==> src/rtl/pyramid_reader_if.sv <==
`default_nettype none
// ============================================================================
// Module   : pyramid_reader_if
// Purpose  : Bundles the pyramid reader's request, BRAM read and pixel stream
//            signals into one interface.
//   master : the pyramid reader (issues BRAM reads, drives the pixel stream)
//   slave  : the surrounding system (requester, BRAMs and stream consumer)
// Signals  :
//   start_in / octave_in / scale_in          image request
//   rd_en_out / rd_sel_out / rd_addr_out     BRAM read command
//   rd_data_in                               BRAM read data (2-cycle latency)
//   pixel_out / x_out / y_out / last_out     streamed pixel and its tags
//   valid_out / ready_in                     stream handshake
//   busy_out / done_out / error_out          status
// Revision : 1.0 - initial release
// ============================================================================
interface pyramid_reader_if #(
  parameter int BIT_DEPTH  = 8,
  parameter int ADDR_WIDTH = 15
);
  logic                  start_in;
  logic [1:0]            octave_in;
  logic [2:0]            scale_in;
  logic                  rd_en_out;
  logic [1:0]            rd_sel_out;
  logic [ADDR_WIDTH-1:0] rd_addr_out;
  logic [BIT_DEPTH-1:0]  rd_data_in;
  logic [BIT_DEPTH-1:0]  pixel_out;
  logic [7:0]            x_out;
  logic [7:0]            y_out;
  logic                  valid_out;
  logic                  ready_in;
  logic                  last_out;
  logic                  busy_out;
  logic                  done_out;
  logic                  error_out;

  modport master (
    input  start_in, octave_in, scale_in, rd_data_in, ready_in,
    output rd_en_out, rd_sel_out, rd_addr_out,
    output pixel_out, x_out, y_out, valid_out, last_out,
    output busy_out, done_out, error_out
  );

  modport slave (
    output start_in, octave_in, scale_in, rd_data_in, ready_in,
    input  rd_en_out, rd_sel_out, rd_addr_out,
    input  pixel_out, x_out, y_out, valid_out, last_out,
    input  busy_out, done_out, error_out
  );
endinterface
`default_nettype wire

==> src/rtl/pyramid_reader.sv <==
`default_nettype none
// ============================================================================
// Module   : pyramid_reader
// Purpose  : Reads one stored image (octave, scale) out of the per-octave
//            Gaussian pyramid BRAMs in raster order and streams it with x/y
//            coordinates over a valid/ready interface.
// Ports    :
//   clk_in   system clock
//   rst_in   asynchronous active-high reset
//   bus      pyramid_reader_if.master (request, BRAM read, pixel stream,
//            busy/done/error status)
// Timing   : with ready held high the first valid pixel appears 3 cycles
//            after the accepted start edge, then one pixel per cycle.
// Revision : 1.0 - initial release
// ============================================================================
module pyramid_reader #(
  parameter int WIDTH      = 64,
  parameter int HEIGHT     = 64,
  parameter int BIT_DEPTH  = 8,
  parameter int OCTAVES    = 4,
  parameter int SCALES     = 5,
  parameter int ADDR_WIDTH = $clog2(WIDTH * HEIGHT * SCALES)
) (
  input  logic             clk_in,
  input  logic             rst_in,
  pyramid_reader_if.master bus
);

  localparam int LOG_W      = $clog2(WIDTH);
  localparam int LOG_H      = $clog2(HEIGHT);
  localparam int FIFO_DEPTH = 4;

  localparam logic [1:0] S_IDLE  = 2'd0;
  localparam logic [1:0] S_READ  = 2'd1;
  localparam logic [1:0] S_DRAIN = 2'd2;

  // --------------------------------------------------------------------------
  // Declarations
  // --------------------------------------------------------------------------
  logic [1:0]            r_state;
  logic [1:0]            w_next_state;

  logic [1:0]            r_octave;
  logic [2:0]            r_scale;
  logic [7:0]            r_rx;
  logic [7:0]            r_ry;

  // Reads issued whose data has not yet been pushed into the FIFO
  logic [2:0]            r_outst;

  // Tag delay pipe matching the 2-cycle BRAM latency
  logic                  r_p1_v;
  logic [7:0]            r_p1_x;
  logic [7:0]            r_p1_y;
  logic                  r_p1_last;
  logic                  r_p2_v;
  logic [7:0]            r_p2_x;
  logic [7:0]            r_p2_y;
  logic                  r_p2_last;

  // Output FIFO
  logic [BIT_DEPTH-1:0]  r_fifo_pix [FIFO_DEPTH];
  logic [7:0]            r_fifo_x   [FIFO_DEPTH];
  logic [7:0]            r_fifo_y   [FIFO_DEPTH];
  logic [FIFO_DEPTH-1:0] r_fifo_last;
  logic [1:0]            r_wr_ptr;
  logic [1:0]            r_rd_ptr;
  logic [2:0]            r_count;

  logic                  r_done;
  logic                  r_error;

  logic                  w_start_ok;
  logic                  w_accept;
  logic [8:0]            w_wo_m1;
  logic [8:0]            w_ho_m1;
  logic                  w_rx_end;
  logic                  w_ry_end;
  logic                  w_last_coord;
  logic [4:0]            w_sh_w;
  logic [5:0]            w_sh_img;
  logic [ADDR_WIDTH-1:0] w_addr;
  logic                  w_credit;
  logic                  w_issue;
  logic                  w_busy;
  logic                  w_push;
  logic                  w_pop;
  logic                  w_last_pop;

  // --------------------------------------------------------------------------
  // Start validation and geometry of the selected octave
  // --------------------------------------------------------------------------
  // Zero-extended to 32 bits so the range checks stay generic in OCTAVES and
  // SCALES even when a select field can never reach the limit.
  assign w_start_ok = ({30'd0, bus.octave_in} < 32'(OCTAVES)) &&
                      ({29'd0, bus.scale_in}  < 32'(SCALES));
  assign w_accept   = (r_state == S_IDLE) && bus.start_in && w_start_ok;

  assign w_wo_m1      = (9'(WIDTH)  >> r_octave) - 9'd1;
  assign w_ho_m1      = (9'(HEIGHT) >> r_octave) - 9'd1;
  assign w_rx_end     = ({1'b0, r_rx} == w_wo_m1);
  assign w_ry_end     = ({1'b0, r_ry} == w_ho_m1);
  assign w_last_coord = w_rx_end && w_ry_end;

  // addr = scale*W_o*H_o + ry*W_o + rx using only shifts:
  // log2(W_o) = LOG_W - octave, log2(W_o*H_o) = LOG_W + LOG_H - 2*octave.
  assign w_sh_w   = 5'(LOG_W) - {3'b000, r_octave};
  assign w_sh_img = 6'(LOG_W + LOG_H) - {3'b000, r_octave, 1'b0};
  assign w_addr   = (ADDR_WIDTH'(r_scale) << w_sh_img) +
                    (ADDR_WIDTH'(r_ry)    << w_sh_w)   +
                    ADDR_WIDTH'(r_rx);

  // A read may only be issued while everything in flight plus everything
  // queued leaves a free FIFO slot for it, so returning data always fits.
  assign w_credit = ({1'b0, r_outst} + {1'b0, r_count}) < 4'(FIFO_DEPTH);

  // --------------------------------------------------------------------------
  // FSM: state register
  // --------------------------------------------------------------------------
  always_ff @(posedge clk_in or posedge rst_in) begin
    if (rst_in) begin
      r_state <= S_IDLE;
    end else begin
      r_state <= w_next_state;
    end
  end

  // --------------------------------------------------------------------------
  // FSM: next-state logic
  // --------------------------------------------------------------------------
  always_comb begin
    w_next_state = r_state;
    case (r_state)
      S_IDLE:  if (w_accept)                w_next_state = S_READ;
      S_READ:  if (w_issue && w_last_coord) w_next_state = S_DRAIN;
      S_DRAIN: if (w_last_pop)              w_next_state = S_IDLE;
      default:                              w_next_state = S_IDLE;
    endcase
  end

  // --------------------------------------------------------------------------
  // FSM: outputs
  // --------------------------------------------------------------------------
  always_comb begin
    w_issue = 1'b0;
    w_busy  = 1'b0;
    case (r_state)
      S_READ: begin
        w_issue = w_credit;
        w_busy  = 1'b1;
      end
      S_DRAIN: begin
        w_busy  = 1'b1;
      end
      default: begin
        w_issue = 1'b0;
        w_busy  = 1'b0;
      end
    endcase
  end

  // --------------------------------------------------------------------------
  // Request latch and raster counters (x fastest)
  // --------------------------------------------------------------------------
  always_ff @(posedge clk_in or posedge rst_in) begin
    if (rst_in) begin
      r_octave <= 2'd0;
      r_scale  <= 3'd0;
      r_rx     <= 8'd0;
      r_ry     <= 8'd0;
    end else if (w_accept) begin
      r_octave <= bus.octave_in;
      r_scale  <= bus.scale_in;
      r_rx     <= 8'd0;
      r_ry     <= 8'd0;
    end else if (w_issue) begin
      if (w_rx_end) begin
        r_rx <= 8'd0;
        r_ry <= r_ry + 8'd1;
      end else begin
        r_rx <= r_rx + 8'd1;
      end
    end
  end

  // --------------------------------------------------------------------------
  // Outstanding-read counter and tag delay pipe
  // --------------------------------------------------------------------------
  always_ff @(posedge clk_in or posedge rst_in) begin
    if (rst_in) begin
      r_outst   <= 3'd0;
      r_p1_v    <= 1'b0;
      r_p1_x    <= 8'd0;
      r_p1_y    <= 8'd0;
      r_p1_last <= 1'b0;
      r_p2_v    <= 1'b0;
      r_p2_x    <= 8'd0;
      r_p2_y    <= 8'd0;
      r_p2_last <= 1'b0;
    end else begin
      // Issue and return in the same cycle cancel out.
      case ({w_issue, r_p2_v})
        2'b10:   r_outst <= r_outst + 3'd1;
        2'b01:   r_outst <= r_outst - 3'd1;
        default: r_outst <= r_outst;
      endcase
      r_p1_v    <= w_issue;
      r_p1_x    <= r_rx;
      r_p1_y    <= r_ry;
      r_p1_last <= w_last_coord;
      r_p2_v    <= r_p1_v;
      r_p2_x    <= r_p1_x;
      r_p2_y    <= r_p1_y;
      r_p2_last <= r_p1_last;
    end
  end

  // --------------------------------------------------------------------------
  // Output FIFO: the head entry drives the stream directly from registers,
  // so a stalled pixel holds stable until it is popped.
  // --------------------------------------------------------------------------
  assign w_push     = r_p2_v;
  assign w_pop      = (r_count != 3'd0) && bus.ready_in;
  assign w_last_pop = w_pop && r_fifo_last[r_rd_ptr];

  always_ff @(posedge clk_in or posedge rst_in) begin
    if (rst_in) begin
      for (int i = 0; i < FIFO_DEPTH; i++) begin
        r_fifo_pix[i] <= '0;
        r_fifo_x[i]   <= 8'd0;
        r_fifo_y[i]   <= 8'd0;
      end
      r_fifo_last <= '0;
      r_wr_ptr    <= 2'd0;
      r_rd_ptr    <= 2'd0;
      r_count     <= 3'd0;
    end else begin
      if (w_push) begin
        r_fifo_pix[r_wr_ptr]  <= bus.rd_data_in;
        r_fifo_x[r_wr_ptr]    <= r_p2_x;
        r_fifo_y[r_wr_ptr]    <= r_p2_y;
        r_fifo_last[r_wr_ptr] <= r_p2_last;
        r_wr_ptr              <= r_wr_ptr + 2'd1;
      end
      if (w_pop) begin
        r_rd_ptr <= r_rd_ptr + 2'd1;
      end
      case ({w_push, w_pop})
        2'b10:   r_count <= r_count + 3'd1;
        2'b01:   r_count <= r_count - 3'd1;
        default: r_count <= r_count;
      endcase
    end
  end

  // --------------------------------------------------------------------------
  // Status pulses
  // --------------------------------------------------------------------------
  always_ff @(posedge clk_in or posedge rst_in) begin
    if (rst_in) begin
      r_done  <= 1'b0;
      r_error <= 1'b0;
    end else begin
      r_done  <= w_last_pop;
      // Only a start seen in IDLE can be rejected; starts while busy are
      // silently ignored.
      r_error <= (r_state == S_IDLE) && bus.start_in && !w_start_ok;
    end
  end

  // --------------------------------------------------------------------------
  // Output drive
  // --------------------------------------------------------------------------
  assign bus.rd_en_out   = w_issue;
  assign bus.rd_sel_out  = r_octave;
  assign bus.rd_addr_out = w_addr;
  assign bus.pixel_out   = r_fifo_pix[r_rd_ptr];
  assign bus.x_out       = r_fifo_x[r_rd_ptr];
  assign bus.y_out       = r_fifo_y[r_rd_ptr];
  assign bus.last_out    = r_fifo_last[r_rd_ptr];
  assign bus.valid_out   = (r_count != 3'd0);
  assign bus.busy_out    = w_busy;
  assign bus.done_out    = r_done;
  assign bus.error_out   = r_error;

endmodule
`default_nettype wire

==> src/flat_wrapper.sv <==
// flat-port wrapper written by rule: the top's interface ports become plain ports
module pyramid_reader_flat 
#(
  parameter int WIDTH      = 64,
  parameter int HEIGHT     = 64,
  parameter int BIT_DEPTH  = 8,
  parameter int OCTAVES    = 4,
  parameter int SCALES     = 5,
  parameter int ADDR_WIDTH = $clog2(WIDTH * HEIGHT * SCALES)
)
  (clk_in, rst_in, bus_start_in, bus_octave_in, bus_scale_in, bus_rd_data_in, bus_ready_in, bus_rd_en_out, bus_rd_sel_out, bus_rd_addr_out, bus_pixel_out, bus_x_out, bus_y_out, bus_valid_out, bus_last_out, bus_busy_out, bus_done_out, bus_error_out);
  pyramid_reader_if #(.BIT_DEPTH(BIT_DEPTH), .ADDR_WIDTH(ADDR_WIDTH)) bus_i ();
  input  logic clk_in;
  input  logic rst_in;
  input wire logic [$bits(bus_i.start_in)-1:0] bus_start_in;
  input wire logic [$bits(bus_i.octave_in)-1:0] bus_octave_in;
  input wire logic [$bits(bus_i.scale_in)-1:0] bus_scale_in;
  input wire logic [$bits(bus_i.rd_data_in)-1:0] bus_rd_data_in;
  input wire logic [$bits(bus_i.ready_in)-1:0] bus_ready_in;
  output wire logic [$bits(bus_i.rd_en_out)-1:0] bus_rd_en_out;
  output wire logic [$bits(bus_i.rd_sel_out)-1:0] bus_rd_sel_out;
  output wire logic [$bits(bus_i.rd_addr_out)-1:0] bus_rd_addr_out;
  output wire logic [$bits(bus_i.pixel_out)-1:0] bus_pixel_out;
  output wire logic [$bits(bus_i.x_out)-1:0] bus_x_out;
  output wire logic [$bits(bus_i.y_out)-1:0] bus_y_out;
  output wire logic [$bits(bus_i.valid_out)-1:0] bus_valid_out;
  output wire logic [$bits(bus_i.last_out)-1:0] bus_last_out;
  output wire logic [$bits(bus_i.busy_out)-1:0] bus_busy_out;
  output wire logic [$bits(bus_i.done_out)-1:0] bus_done_out;
  output wire logic [$bits(bus_i.error_out)-1:0] bus_error_out;
  assign bus_i.start_in = bus_start_in;
  assign bus_i.octave_in = bus_octave_in;
  assign bus_i.scale_in = bus_scale_in;
  assign bus_i.rd_data_in = bus_rd_data_in;
  assign bus_i.ready_in = bus_ready_in;
  assign bus_rd_en_out = bus_i.rd_en_out;
  assign bus_rd_sel_out = bus_i.rd_sel_out;
  assign bus_rd_addr_out = bus_i.rd_addr_out;
  assign bus_pixel_out = bus_i.pixel_out;
  assign bus_x_out = bus_i.x_out;
  assign bus_y_out = bus_i.y_out;
  assign bus_valid_out = bus_i.valid_out;
  assign bus_last_out = bus_i.last_out;
  assign bus_busy_out = bus_i.busy_out;
  assign bus_done_out = bus_i.done_out;
  assign bus_error_out = bus_i.error_out;
  pyramid_reader #(.WIDTH(WIDTH), .HEIGHT(HEIGHT), .BIT_DEPTH(BIT_DEPTH), .OCTAVES(OCTAVES), .SCALES(SCALES), .ADDR_WIDTH(ADDR_WIDTH)) u_core (.clk_in(clk_in), .rst_in(rst_in), .bus(bus_i));
endmodule
==> config.mk <==
export PLATFORM = asap7
export DESIGN_NAME = pyramid_reader_flat
export DESIGN_NICKNAME = d
export VERILOG_FILES = /design/src/rtl/pyramid_reader_if.sv /design/src/rtl/pyramid_reader.sv /design/src/flat_wrapper.sv
export SDC_FILE = /design/constraint.sdc
export NUM_CORES = 1
export LEC_CHECK = 0
export BUFFER_PORTS_ARGS = -buffer_cell BUFx2_ASAP7_75t_R
export CAP_MARGIN = 15
export CORE_ASPECT_RATIO = 0.8
export CORE_MARGIN = 2
export CORE_UTILIZATION = 55
export CORNER = TC
export DETAILED_ROUTE_END_ITERATION = 10
export PLACE_DENSITY_LB_ADDON = 0.2
export REMOVE_ABC_BUFFERS = 1
export SYNTH_ARGS = -nofsm -noshare
export SYNTH_HDL_FRONTEND = slang
export SYNTH_SLANG_ARGS = --single-unit
==> constraint.sdc <==
# times in ps, capacitances in fF
create_clock -name clk_in -period 540 [get_ports clk_in]
set_clock_uncertainty 15 [all_clocks]
set_input_delay 27 -clock clk_in [delete_from_list [all_inputs] [get_ports clk_in]]
set_output_delay 27 -clock clk_in [all_outputs]
set_load 2 [all_outputs]
# == Word-level counts from Yosys, hierarchy flattened ==
# Cells that the tools add are included.
# totals
register_bits,171
latch_bits,0
ramBits,0
romBits,0
input_bits,17
output_inout_bits,47
memories,0
# classes
addsub,14
mul,0
n_div,0
magnitude_cmp,8
eq_ne,11
n_shift,3
mux,33
bitwise_logic,2
n_reduce_logical,19
# ops
operator,n
$mux W8,13
$bwmux W32,3
$bmux W8 S2,3
$eq A8 B9 Y1,2
$add A8 B1 Y8 const B,2
$demux W8 S2,1
$add A15 B15 Y15,1
$add A15 B8 Y15,1
$shl A3 B6 Y15,1
$shl A8 B5 Y15,1
$pmux W3 S2,2
$logic_and A1 B1 Y1,9
$shr A7 B2 Y9 const A,1
$sub A9 B1 Y9 const B,1
$reduce_bool A2 Y1,4
$add A3 B1 Y3 const B,2
$eq A2 B1 Y1 const B,3
$eq A2 B2 Y1 const B,3
$ge A3 B3 Y1 const B,2
$lt A2 B3 Y1 const B,2
$mux W2,3
$ne A2 B1 Y1 const B,3
$not A2 Y3,2
$pmux W2 S3,1
19 further kinds,24

# == Logic depth before layout (Yosys ltp) ==
# Gate-level depths: netlist of run 1.
# depth
depth_word,7
mapped_depth,13

# == Worst setup path after synthesis of run 1 ==
# No wires, ideal clock.
# synth_path
kind,register to output
startpoint,register u_core.r_octave[1] (netlist: u_core.bus.rd_sel_out[1])
endpoint,output port bus_rd_addr_out[13]
arrival_time_ps,459.0
path_slack_ps,39.0
stages_incl_launch_ff,14
path_buffers,2
path_cell_list,DFFASRHQNx1 BUFx2 BUFx2 NAND2x1 OA21x2 AND2x2 AO21x1 FAx1 INVx1 OA21x2 AO32x1 AO32x1 AO32x1 XOR2x1
# synth_between
elab_chain_cells,4
# synth_lines
element,line,text
"start, declared",pyramid_reader.sv:43,logic [1:0] r_octave;
"start signal, assigned",pyramid_reader.sv:172,r_octave <= bus.octave_in;
$sub A3 B2 Y4 or $sub A4 B3 Y5 (tied branches),"pyramid_reader.sv:107, pyramid_reader.sv:108",
$shl A8 B5 Y15 or $shl A3 B6 Y15 (tied branches),"pyramid_reader.sv:110, pyramid_reader.sv:109",
$add A15 B15 Y15 (*),pyramid_reader.sv:109,assign w_addr = (ADDR_WIDTH'(r_scale) << w_sh_img) +
$add A15 B8 Y15 (*),pyramid_reader.sv:110,(ADDR_WIDTH'(r_ry) << w_sh_w) +
"end, declared",flat_wrapper.sv:22,output wire logic [$bits(bus_i.rd_addr_out)-1:0] bus_rd_addr_out;
# Mark *: on every way between the ends. The rest lies on a longest branch, timed or not.

# == Worst setup path after layout of run 1 ==
# Same ends and word-level chain as after synthesis.

==> results of run 1 <==
==> per-stage QoR <==
stage / TNS, ps / area [sq um] / worst slack, ps / hold slack [ps]
2_1_floorplan: -278 / 135 / -53.2 / 16.4
3_3_place_gp: 0 / 144 / 29.7 / 31.8
4_1_cts: 0 / 157 / 0.526 / 0.218
6_report: -20.4 / 158 / -10.6 / -6.85
3_5_place_dp: 0 / 144 / 22.0 / 32.0
5_1_grt: -92.2 / 158 / -27.8 / 0.189
==> path summary, 6_finish.rpt <==
kind,from,end,slack [ps],cells past startpoint
max in group asynchronous,rst_in,u_core.r_p2_x[1]$_DFF_PP0_,367,5
min in group clk_in,bus_scale_in[0],u_core.r_scale[0]$_DFFE_PP0P_,5,5
min reg2reg,u_core.r_p1_y[5]$_DFF_PP0_,u_core.r_p2_y[5]$_DFF_PP0_,27,1
min,rst_in,u_core.r_fifo_y[0]$_DFFE_PP0P_,-7,4
max reg2reg,u_core.bus.rd_sel_out[1]$_DFFE_PP0P_,u_core.r_ry[7]$_DFFE_PP0P_,125,11
max,u_core.bus.rd_sel_out[1]$_DFFE_PP0P_,bus_rd_addr_out[13],-11,13
==> routing by layer <==
layer	vias up	part of all wire	global-route usage
M4	67	0.11	0.0233
M3	564	0.51	0.164
M5	0	0.020	0.0144
M2	5031	0.36	0.194
M7	-	0	0
M1	3323	-	-
M6	0	0	0
==> tightest hold or removal path: stages <==
cell   delay, ps
BUFx2         15
BUFx2         17
BUFx2         20
INVx4         51
==> layout by cell type, fill, tap and decap left out, drive strengths merged <==
master     count
XOR2          19
OR3           26
OR2           22
OA211         30
OAI21          6
OR4            3
AND2          56
AOI211         1
AO211          1
INV          116
OA21          82
AND5           2
AOI22          2
AO32           7
DFFASRHQN    171
NAND2         98
AO22           2
AO221          3
NAND3          2
AOI221         1
BUF          185
AND4           4
FA             5
XNOR2         25
NOR2          41
AND3          20
AO21          66
TIEHI        171
AOI21         34
NOR3           1
OR5            1
MAJ            4
CKINVDC        3
==> registers in the layout (all words and copies together) (netlist names), 2 cells and up <==
signal and count:
u_core.r_fifo_pix 32, u_core.r_fifo_x 32, u_core.r_fifo_y 32, u_core.r_p1_x 8
u_core.r_p1_y 8, u_core.r_p2_x 8, u_core.r_p2_y 8, u_core.r_rx 8
u_core.r_ry 8, u_core.r_fifo_last 4, u_core.r_count 3, u_core.r_outst 3
u_core.r_scale 3, u_core.bus.rd_sel_out 2, u_core.r_rd_ptr 2, u_core.r_state 2
u_core.r_wr_ptr 2
==> logic make-up after synthesis <==
logic type	Yosys count
simple gates	276
compound gates	235
flops	171
buf+inv	167
xor+xnor	44
fa+ha+maj	9
other cells	1
==> where the power goes <==
| part | switching (uW) | internal, uW | total [uW] |
|---|---|---|---|
| sequential | 115 | 565 | 680 |
| clock | 155 | 166 | 322 |
| combinational | 566 | 634 | 1200 |
| total | 836 | 1370 | 2200 |
==> cell type report <==
class / instances / area, sq um
clock buffers: 20 / 3.98
clock inverters: 12 / 1.88
fillers: 1181 / 75.8
inverters: 107 / 4.80
multi-input cells: 564 / 58.3
flip-flops and latches: 171 / 64.8
well taps: 100 / 2.92
tie cells: 171 / 7.48
repair buffers: 165 / 13.3
==> repair_timing <==
| action | in CTS | in global routing |
|---|---|---|
| gates cloned | 1 | 0 |
| hold endpoints to repair | 133 | 4 |
| gates resized for setup | 6 | 11 |
| hold buffers | 58 | 4 |
| setup buffers | 19 | 5 |
| pin swaps | 12 | 17 |
| setup endpoints to repair | 6 | 6 |
==> reports/metrics.yaml, run 1 <==
sta:
  whs_ps: -6.85
  setup_slack_ps: -10.6
  fmax_mhz: 1820
  slew_viol_final: 0
  relSlewSlack: 0.205
  tightest_slew_ps: 255
  hold_viol: 4
  period_share: 1.02
  finalSetupViolCount: 4
  period_needed_ps: 551
  rsz0062_at_grt: "true"
synthesis:
  syn_inst: 903
  synth.most_common_cell: "DFFASRHQNx1"
  synth_top_area_cell: "DFFASRHQNx1"
  synth_warnings: 1
  avgSynthCellArea_sq_um: 0.147
  ys_ff_latch: 171
  synth_compound_area_frac: 0.187
  synthFlopType: "DFFASRHQNx1"
  synthSimpleGateAreaFrac: 0.187
  synth.distinct_cells: 41
  synthTopCellsByArea: "DFFASRHQNx1, NAND2x1, OA21x2"
  synth-adder-area-share: 0.0117
  async_flop_share: 1.00
  synth-seq-area-share: 0.490
  synth_xor_xnor_area_share: 0.0538
  synth_top_area_frac: 0.490
  synth_comb_area_leader: "simple AND/OR/NAND/NOR gates"
  syn_area_sq_um: 132
  ys_top_cells_by_count: "DFFASRHQNx1, INVx1, NAND2x1"
routing:
  drt_iter0_drc: 301
  drc_errors: 0
  vias: 8985
  dr.pass1.iters: 4
  route.m3.wl_mm: 1.31
  wl_mm: 2.56
  wl_per_cell_um: 1.96
  wl_m2_um: 928
  antenna_left: 0
  viasPerCell: 6.86
  wl_m4_um: 275
floorplanning:
  core_sq_um: 233
  io_pins: 64
  initial_core_util: 0.567
  fp.dieArea_sq_um: 381
  die_width_um: 21.3
  die_h_um: 17.9
  placementRows: 50
finish:
  final_layout_size_suffix_gt1_frac: 0.363
  antenna_cells: 0
  instances_no_fill: 1310
  final_util: 0.675
  layout.nets: 1219
  area_growth_pct: 19.0
worst_setup_path:
  worst-path-buf-inv: 4
  endpoint_kind: "primary output"
  crit_path_start_kind: "flip-flop"
  arrival_ps: 509
  path_class: "flip-flop to primary output"
  cp_slowest_cell: "DFFASRHQNx1"
  path_cells: "BUFx6f -> AND2x4 -> AO21x1 -> INVx1 -> AO21x1 -> FAx1 -> INVx1 -> OA21x2 -> AO32x1 -> AO32x1 -> AO32x1 -> XOR2x1 -> BUFx3"
  crit_family: "compound AO/OA/AOI/OAI gates"
  max_stage_delay_ps: 68
  crit_top_cell: "AO32x1"
  critPathMaxFanout: 5
  critical_path_required_ps: 498
clock_network:
  cts_made_buffers: 17
  clock_path_buffers: 2
  cts_tree: "done"
  root_buffer: "BUFx4"
  clk_pin_slew_ps: 19
  htreeDepth: 4
  cts.sinks: 171
  insertion_delay_ps: 87
global_route:
  grt_pass1_wl_mm: 4.07
  grt_pass1_vias: 7932
  grt-ovfl-total: 0
  grt_usage: 0.0813
  grt_start_max_net_pins: 90
power_and_ir_drop:
  finalPower_uw: 2200
  leakagePower_uw: 0.111
  irDropWorstVdd_v: 0.00384
  power_density_nw_per_um2: 14000
status:
  status: "finished, violations left"
  violations: "hold timing, setup timing"
placed_design:
  dpl.hpwl_mm: 1.69
  place.detailed.instances: 1192
  portBuffers: 63
  gp_congestion: 0.550
min_path:
  worstHoldPathType: "input port to asynchronous set/reset pin"
job:
  maxCapViolations: 0
No activity file was read; power rests on OpenSTA's default activity.
==> run 2, diff against run 1 <==
--- a/config.mk
+++ b/config.mk
@@ -8,10 +8,10 @@
 export BUFFER_PORTS_ARGS = -buffer_cell BUFx2_ASAP7_75t_R
 export CAP_MARGIN = 15
 export CORE_ASPECT_RATIO = 0.8
-export CORE_MARGIN = 2
-export CORE_UTILIZATION = 55
+export CORE_UTILIZATION = 56
 export CORNER = TC
 export DETAILED_ROUTE_END_ITERATION = 10
+export GPL_ROUTABILITY_DRIVEN = 0
 export PLACE_DENSITY_LB_ADDON = 0.2
 export REMOVE_ABC_BUFFERS = 1
 export SYNTH_ARGS = -nofsm -noshare
==> run 2 against run 1 <==
  * Critical endpoint unchanged
  * First-iteration DRC count shrank 23%
  * Global-route usage grew 1.8 points
  * Largest power group unchanged
  * Critical path depth shrank 1
  * The flow finishes with violations (setup timing)
  * Count of clock-buffer cells in the layout shrank 1
==> reports/metrics.yaml, run 2 (synthesis results as in run 1) <==
status:
  status: "finished, violations left"  # unchanged
  violations: "setup timing"  # was hold timing, setup timing
sta:
  period_share: 1.03  # was 1.02
  relSlewSlack: 0.348  # was 0.205
  whs_ps: 2.62  # was -6.85 ps
  finalSetupViolCount: 4  # unchanged
  period_needed_ps: 557  # was 551 ps
  hold_viol: 0  # was 4
  setup_slack_ps: -17.1  # was -10.6 ps
  tightest_slew_ps: 209  # was 255 ps
  rsz0062_at_grt: "true"  # unchanged
  fmax_mhz: 1800  # was 1820 MHz
  slew_viol_final: 0  # unchanged
clock_network:
  insertion_delay_ps: 86  # was 87 ps
  cts.sinks: 171  # unchanged
  clk_pin_slew_ps: 20  # was 19 ps
  clock_path_buffers: 2  # unchanged
  htreeDepth: 4  # unchanged
  cts_made_buffers: 17  # unchanged
  cts_tree: "done"  # unchanged
  root_buffer: "BUFx4"  # unchanged
floorplanning:
  io_pins: 64  # unchanged
  placementRows: 50  # unchanged
  initial_core_util: 0.573  # was 0.567
  fp.dieArea_sq_um: 302  # was 381 sq um
  die_h_um: 15.8  # was 17.9 um
  die_width_um: 19.2  # was 21.3 um
  core_sq_um: 231  # was 233 sq um
global_route:
  grt_pass1_vias: 7957  # was 7,932
  grt_usage: 0.0989  # was 0.0813
  grt_pass1_wl_mm: 3.84  # was 4.07 mm
  grt-ovfl-total: 0  # unchanged
  grt_start_max_net_pins: 172  # was 90
min_path:
  worstHoldPathType: "input port to flip-flop"  # was input port to asynchronous set/reset pin
power_and_ir_drop:
  p_clk_frac: 0.141  # was 0.146
  finalPower_uw: 2150  # was 2200 uW
  switchingPower_uw: 815  # was 836 uW
  power.share.combinational: 0.540  # was 0.545
  leakagePower_uw: 0.111  # about the same
  p_sw_frac: 0.379  # was 0.380
  power_frac_seq: 0.318  # was 0.309
  internal_power_uw: 1330  # was 1370 uW
  irDropWorstVdd_v: 0.00414  # was 0.00384 V
  power_density_nw_per_um2: 13600  # was 14,000 nW/um^2
routing:
  dr.pass1.iters: 4  # unchanged
  vias: 8826  # was 8,985
  wl_per_cell_um: 1.83  # was 1.96 um
  antenna_left: 0  # unchanged
  drt_iter0_drc: 231  # was 301
  wl_mm: 2.39  # was 2.56 mm
  viasPerCell: 6.75  # was 6.86
  drc_errors: 0  # unchanged
finish:
  reg.largest.list: "u_core.r_fifo_pix (32), u_core.r_fifo_x (32), u_core.r_fifo_y (32)"  # unchanged
  area_growth_pct: 19.3  # was 19.0%
  antenna_cells: 0  # unchanged
  final_util: 0.683  # was 0.675
  final_cell_mix: "DFFASRHQNx1, TIEHIx1, BUFx2"  # unchanged
  num-fill-cells: 1222  # was 1,181
  layout.nets: 1217  # was 1,219
  final_layout_size_suffix_gt1_frac: 0.360  # was 0.363
placed_design:
  portBuffers: 63  # unchanged
  dpl.hpwl_mm: 1.55  # was 1.69 mm
worst_setup_path:
  critical_path_required_ps: 498  # about the same
  crit_path_start_kind: "flip-flop"  # unchanged
  path_class: "flip-flop to primary output"  # unchanged
  arrival_ps: 515  # was 509 ps
  critPathMaxFanout: 4  # was 5
  endpoint_kind: "primary output"  # unchanged
job:
  maxCapViolations: 0  # unchanged
[run 2: changes by cell type in the layout (fill, tap and decap cells not counted), moves of 2 or more]
cell,change
INVx4,+4
BUFx2,+4
BUFx10,-3
BUFx24,+2
INVx6,-2
INVx3,-3
CKINVDCx5p33,+3
BUFx3,-6
[run 2: routing by layer]
layer,wire [um],share of wire,vias up,global-route usage
M5,43,0.018,0,0.0218
M2,917,0.38,5029,0.238
M7,0,0,-,0
M3,1210,0.51,434,0.200
M6,0,0,0,0
M1,-,-,3316,-
M4,220,0.092,47,0.0267
[run 2: layout make-up]
class | instances | area (sq um) | share of cell area
Clock buffer | 19 | 3.51 | 0.0223
Timing Repair Buffer | 163 | 13.9 | 0.0877
Multi-Input combinational cell | 564 | 58.2 | 0.368
Sequential cell | 171 | 64.8 | 0.411
Tie cell | 171 | 7.48 | 0.0474
Inverter | 107 | 4.78 | 0.0303
Tap cell | 100 | 2.92 | 0.0185
Clock inverter | 13 | 2.36 | 0.0150
[run 2: critical path: stages, from the launching register on]
cell	delay [ps]
DFFASRHQNx1	73
BUFx3	28
AND2x4	17
AO21x1	25
OA21x2	28
FAx1	62
BUFx3	26
OA21x2	23
AO32x1	29
AO32x1	33
AO32x1	37
XOR2x1	27
BUFx3	21
[run 2: power groups by stage]
stage | Sequential, uW | Combinational, uW | Clock, uW
finish | 684 | 1160 | 303
global route | 694 | 1220 | 317
CTS | 685 | 1150 | 304
detailed placement | 696 | 1080 | 0
global placement | 693 | 1070 | 0
floorplan | 735 | 843 | 0
[run 2: repair_timing]
item,CTS,global route
hold endpoints to repair,217,2
pin swaps,14,7
gates resized for setup,8,6
setup buffers,15,2
endpoints found under the setup margin,7,6
hold buffers,60,2
[run 2: path summary, 6_finish.rpt]
| check | from | cells past startpoint | slack [ps] | to |
|---|---|---|---|---|
| worst max-delay path | u_core.bus.rd_sel_out[1]$_DFFE_PP0P_ | 12 | -17 | bus_rd_addr_out[13] |
| worst min-delay path | bus_rd_data_in[5] | 5 | 3 | u_core.r_fifo_pix[13]$_DFFE_PP0P_ |
| worst max register to register | u_core.bus.rd_sel_out[1]$_DFFE_PP0P_ | 11 | 138 | u_core.r_ry[7]$_DFFE_PP0P_ |
| worst min register to register | u_core.r_p1_x[5]$_DFF_PP0_ | 1 | 25 | u_core.r_p2_x[5]$_DFF_PP0_ |
| max in group asynchronous | rst_in | 7 | 378 | u_core.r_fifo_x[14]$_DFFE_PP0P_ |
| min in group asynchronous | rst_in | 6 | 3 | u_core.r_fifo_pix[10]$_DFFE_PP0P_ |
[run 2: through the flow]
stage          instances  cell area (sq um)  setup slack [ps]  TNS [ps]
3_3_place_gp        1196                145              23.3         0
2_1_floorplan       1013                135             -53.2      -278
6_report            1308                158             -17.1     -42.6
3_5_place_dp        1196                145              13.6         0
5_1_grt             1308                158             -34.0      -122
4_1_cts             1303                157             -17.1     -41.5
==> run 3, diff against run 2 <==
--- a/config.mk
+++ b/config.mk
@@ -14,6 +14,8 @@
 export GPL_ROUTABILITY_DRIVEN = 0
 export PLACE_DENSITY_LB_ADDON = 0.2
 export REMOVE_ABC_BUFFERS = 1
+export SETUP_SLACK_MARGIN = 15.0
+export SLEW_MARGIN = 10
 export SYNTH_ARGS = -nofsm -noshare
 export SYNTH_HDL_FRONTEND = slang
 export SYNTH_SLANG_ARGS = --single-unit
==> constraint.sdc (replaced) <==
# times in ps, capacitances in fF
create_clock -name clk_in -period 670 [get_ports clk_in]
set_clock_uncertainty 15 [all_clocks]
set_input_delay 33.5 -clock clk_in [delete_from_list [all_inputs] [get_ports clk_in]]
set_output_delay 33.5 -clock clk_in [all_outputs]
set_load 2 [all_outputs]
==> run 3 against run 2 <==
  * The run now ends clean
  * First-iteration DRC count fell by 35%
  * Wire length shrank 2.6%
  * Clock power fell by 17%
  * Global-route usage decreased by 0.18 points
  * Critical endpoint unchanged
  * Largest cell class unchanged
  * Highest routed layer unchanged
==> reports/metrics.yaml, run 3 (synthesis results as in run 1) <==
routing:
  vias: 8643  # was 8,826
  viasPerCell: 6.75  # about the same
  wl_mm: 2.33  # was 2.39 mm
  dr.pass1.iters: 4  # unchanged
  wl_m4_um: 222  # was 220 um
  wl_m2_um: 897  # was 917 um
  top_layer: "M5"  # unchanged
  wl_per_cell_um: 1.82  # was 1.83 um
  route.m3.wl_mm: 1.16  # was 1.21 mm
  drc_errors: 0  # unchanged
  drt_iter0_drc: 151  # was 231
  antenna_left: 0  # unchanged
worst_setup_path:
  crit_top_cell: "AO32x1"
  arrival_ps: 563  # was 515 ps
  worst-path-buf-inv: 4  # was 3
  path_class: "flip-flop to primary output"  # unchanged
  startpoint: "u_core.bus.rd_sel_out[1]$_DFFE_PP0P_"  # unchanged
  cp_slowest_cell: "DFFASRHQNx1"  # unchanged
  endpoint_kind: "primary output"  # unchanged
  r2r_start: "u_core.r_state[1]$_DFFE_PP0P_"  # was u_core.bus.rd_sel_out[1]$_DFFE_PP0P_
  path_cells: "BUFx6f -> AND2x2 -> AO21x1 -> INVx1 -> AO21x1 -> FAx1 -> INVx1 -> OA21x2 -> AO32x1 -> AO32x1 -> AO32x1 -> XOR2x1 -> BUFx2"  # was BUFx3 -> AND2x4 -> AO21x1 -> OA21x2 -> FAx1 -> BUFx3 -> OA21x2 -> AO32x1 -> AO32x1 -> AO32x1 -> XOR2x1 -> BUFx3
  crit_family: "compound AO/OA/AOI/OAI gates"  # unchanged
  max_stage_delay_ps: 78  # was 73 ps
  critPathMaxFanout: 14  # was 4
  crit_path_start_kind: "flip-flop"  # unchanged
  critical_path_required_ps: 622  # was 498 ps
job:
  maxCapViolations: 0  # unchanged
clock_network:
  cts_made_buffers: 17  # unchanged
  clock_path_buffers: 2  # unchanged
  clk_pin_slew_ps: 18  # was 20 ps
  htreeDepth: 4  # unchanged
  insertion_delay_ps: 85  # was 86 ps
  root_buffer: "BUFx4"  # unchanged
  cts.sinks: 171  # unchanged
  cts_tree: "done"  # unchanged
finish:
  layout.nets: 1190  # was 1,217
  ff_latch_area_sq_um: 64.8  # unchanged
  area_growth_pct: 16.4  # was 19.3%
  final_layout_size_suffix_gt1_frac: 0.345  # was 0.360
  num-fill-cells: 1248  # was 1,222
  reg.largest.list: "u_core.r_fifo_pix (32), u_core.r_fifo_x (32), u_core.r_fifo_y (32)"  # unchanged
  final_cell_mix: "DFFASRHQNx1, TIEHIx1, BUFx2"  # unchanged
  final_util: 0.666  # was 0.683
  fin_area_sq_um: 154  # was 158 sq um
  antenna_cells: 0  # unchanged
  multi_input_area_sq_um: 58.2  # unchanged
floorplanning:
  die_h_um: 15.8  # unchanged
  initial_core_util: 0.573  # unchanged
  core_sq_um: 231  # unchanged
  placementRows: 50  # unchanged
  fp.dieArea_sq_um: 302  # unchanged
  die_width_um: 19.2  # unchanged
  io_pins: 64  # unchanged
sta:
  tightest_slew_ps: 265  # was 209 ps
  fmax_mhz: 1630
  rsz0062_at_grt: "false"  # was true
  setup_slack_ps: 58.0  # was -17.1 ps
  slew_viol_final: 0  # unchanged
  finalSetupViolCount: 0  # was 4
  period_share: 0.913
  whs_ps: 7.11  # was 2.62 ps
  hold_viol: 0  # unchanged
  relSlewSlack: 0.171  # was 0.348
  tns_ps: 0  # was -42.6 ps
  period_needed_ps: 612
global_route:
  grt_pass1_wl_mm: 3.80  # was 3.84 mm
  grt-ovfl-total: 0  # unchanged
  grt_pass1_vias: 7960  # was 7,957
  grt_start_max_net_pins: 124  # was 172
  grt_usage: 0.0971  # was 0.0989
min_path:
  worstHoldPathType: "input port to asynchronous set/reset pin"  # was input port to flip-flop
placed_design:
  portBuffers: 63  # unchanged
  dpl.hpwl_mm: 1.53  # was 1.55 mm
  pre_cts_ws_ps: 77.0  # was 13.6 ps
  dpl_cell_area_sq_um: 144  # was 145 sq um
power_and_ir_drop:
  power_density_nw_per_um2: 11000  # was 13,600 nW/um^2
  irDropWorstVdd_v: 0.00293  # was 0.00414 V
  leakagePower_uw: 0.105  # was 0.111 uW
status:
  status: "completed"  # was finished, violations left
run 3: report_power, final:
| group | switching (uW) | internal (uW) |
|---|---|---|
| combinational | 412 | 468 |
| clock | 124 | 128 |
| sequential | 107 | 456 |
run 3: worst register-to-register path: stages (launching register included):
cell         delay, ps
DFFASRHQNx1         75
AND3x1              57
NAND2x1             68
NAND2x1             61
NAND3x1             28
OR4x1               54
NOR2x1              18
XNOR2x2             27
AND2x2              19
run 3: what timing repair did:
| item | 4_1_cts | 5_1_grt |
|---|---|---|
| setup buffers | 2 | 0 |
| setup endpoints to repair | 4 | 0 |
| hold endpoints to repair | 93 | 0 |
| hold buffers | 59 | 0 |
| resized for setup | 1 | 0 |
run 3: cell type report:
type | instances | share of cell area
sequential | 171 | 0.421
multi-input combinational | 564 | 0.378
timing repair buffer | 136 | 0.0672
tie | 171 | 0.0486
inverter | 107 | 0.0311
clock buffer | 19 | 0.0245
tap | 100 | 0.0189
clock inverter | 12 | 0.0111
run 3: layer usage:
layer | global-route usage | up-vias
M3 | 0.195 | 468
M6 | 0 | 0
M4 | 0.0259 | 52
M2 | 0.236 | 4860
M1 | - | 3263
M7 | 0 | -
M5 | 0.0198 | 0
run 3: through the flow:
step           total power (uW)  std cells
5_1_grt                    1760       1280
6_report                   1700       1280
3_3_place_gp               1420       1188
3_5_place_dp               1430       1188
4_1_cts                    1700       1280
2_1_floorplan              1270       1013
run 3: final timing paths:
path                                                              to  slack [ps]  depth (start not counted)
worst max-delay path                             bus_rd_addr_out[13]          58                         13
worst min-delay path                  u_core.r_fifo_y[4]$_DFFE_PP0P_           7                          5
worst max register to register            u_core.r_ry[7]$_DFFE_PP0P_         228                          8
worst min register to register            u_core.r_p2_y[7]$_DFF_PP0_          27                          1
max in group asynchronous             u_core.r_fifo_x[2]$_DFFE_PP0P_         543                          5
min in group clk_in             u_core.bus.rd_sel_out[1]$_DFFE_PP0P_           8                          5
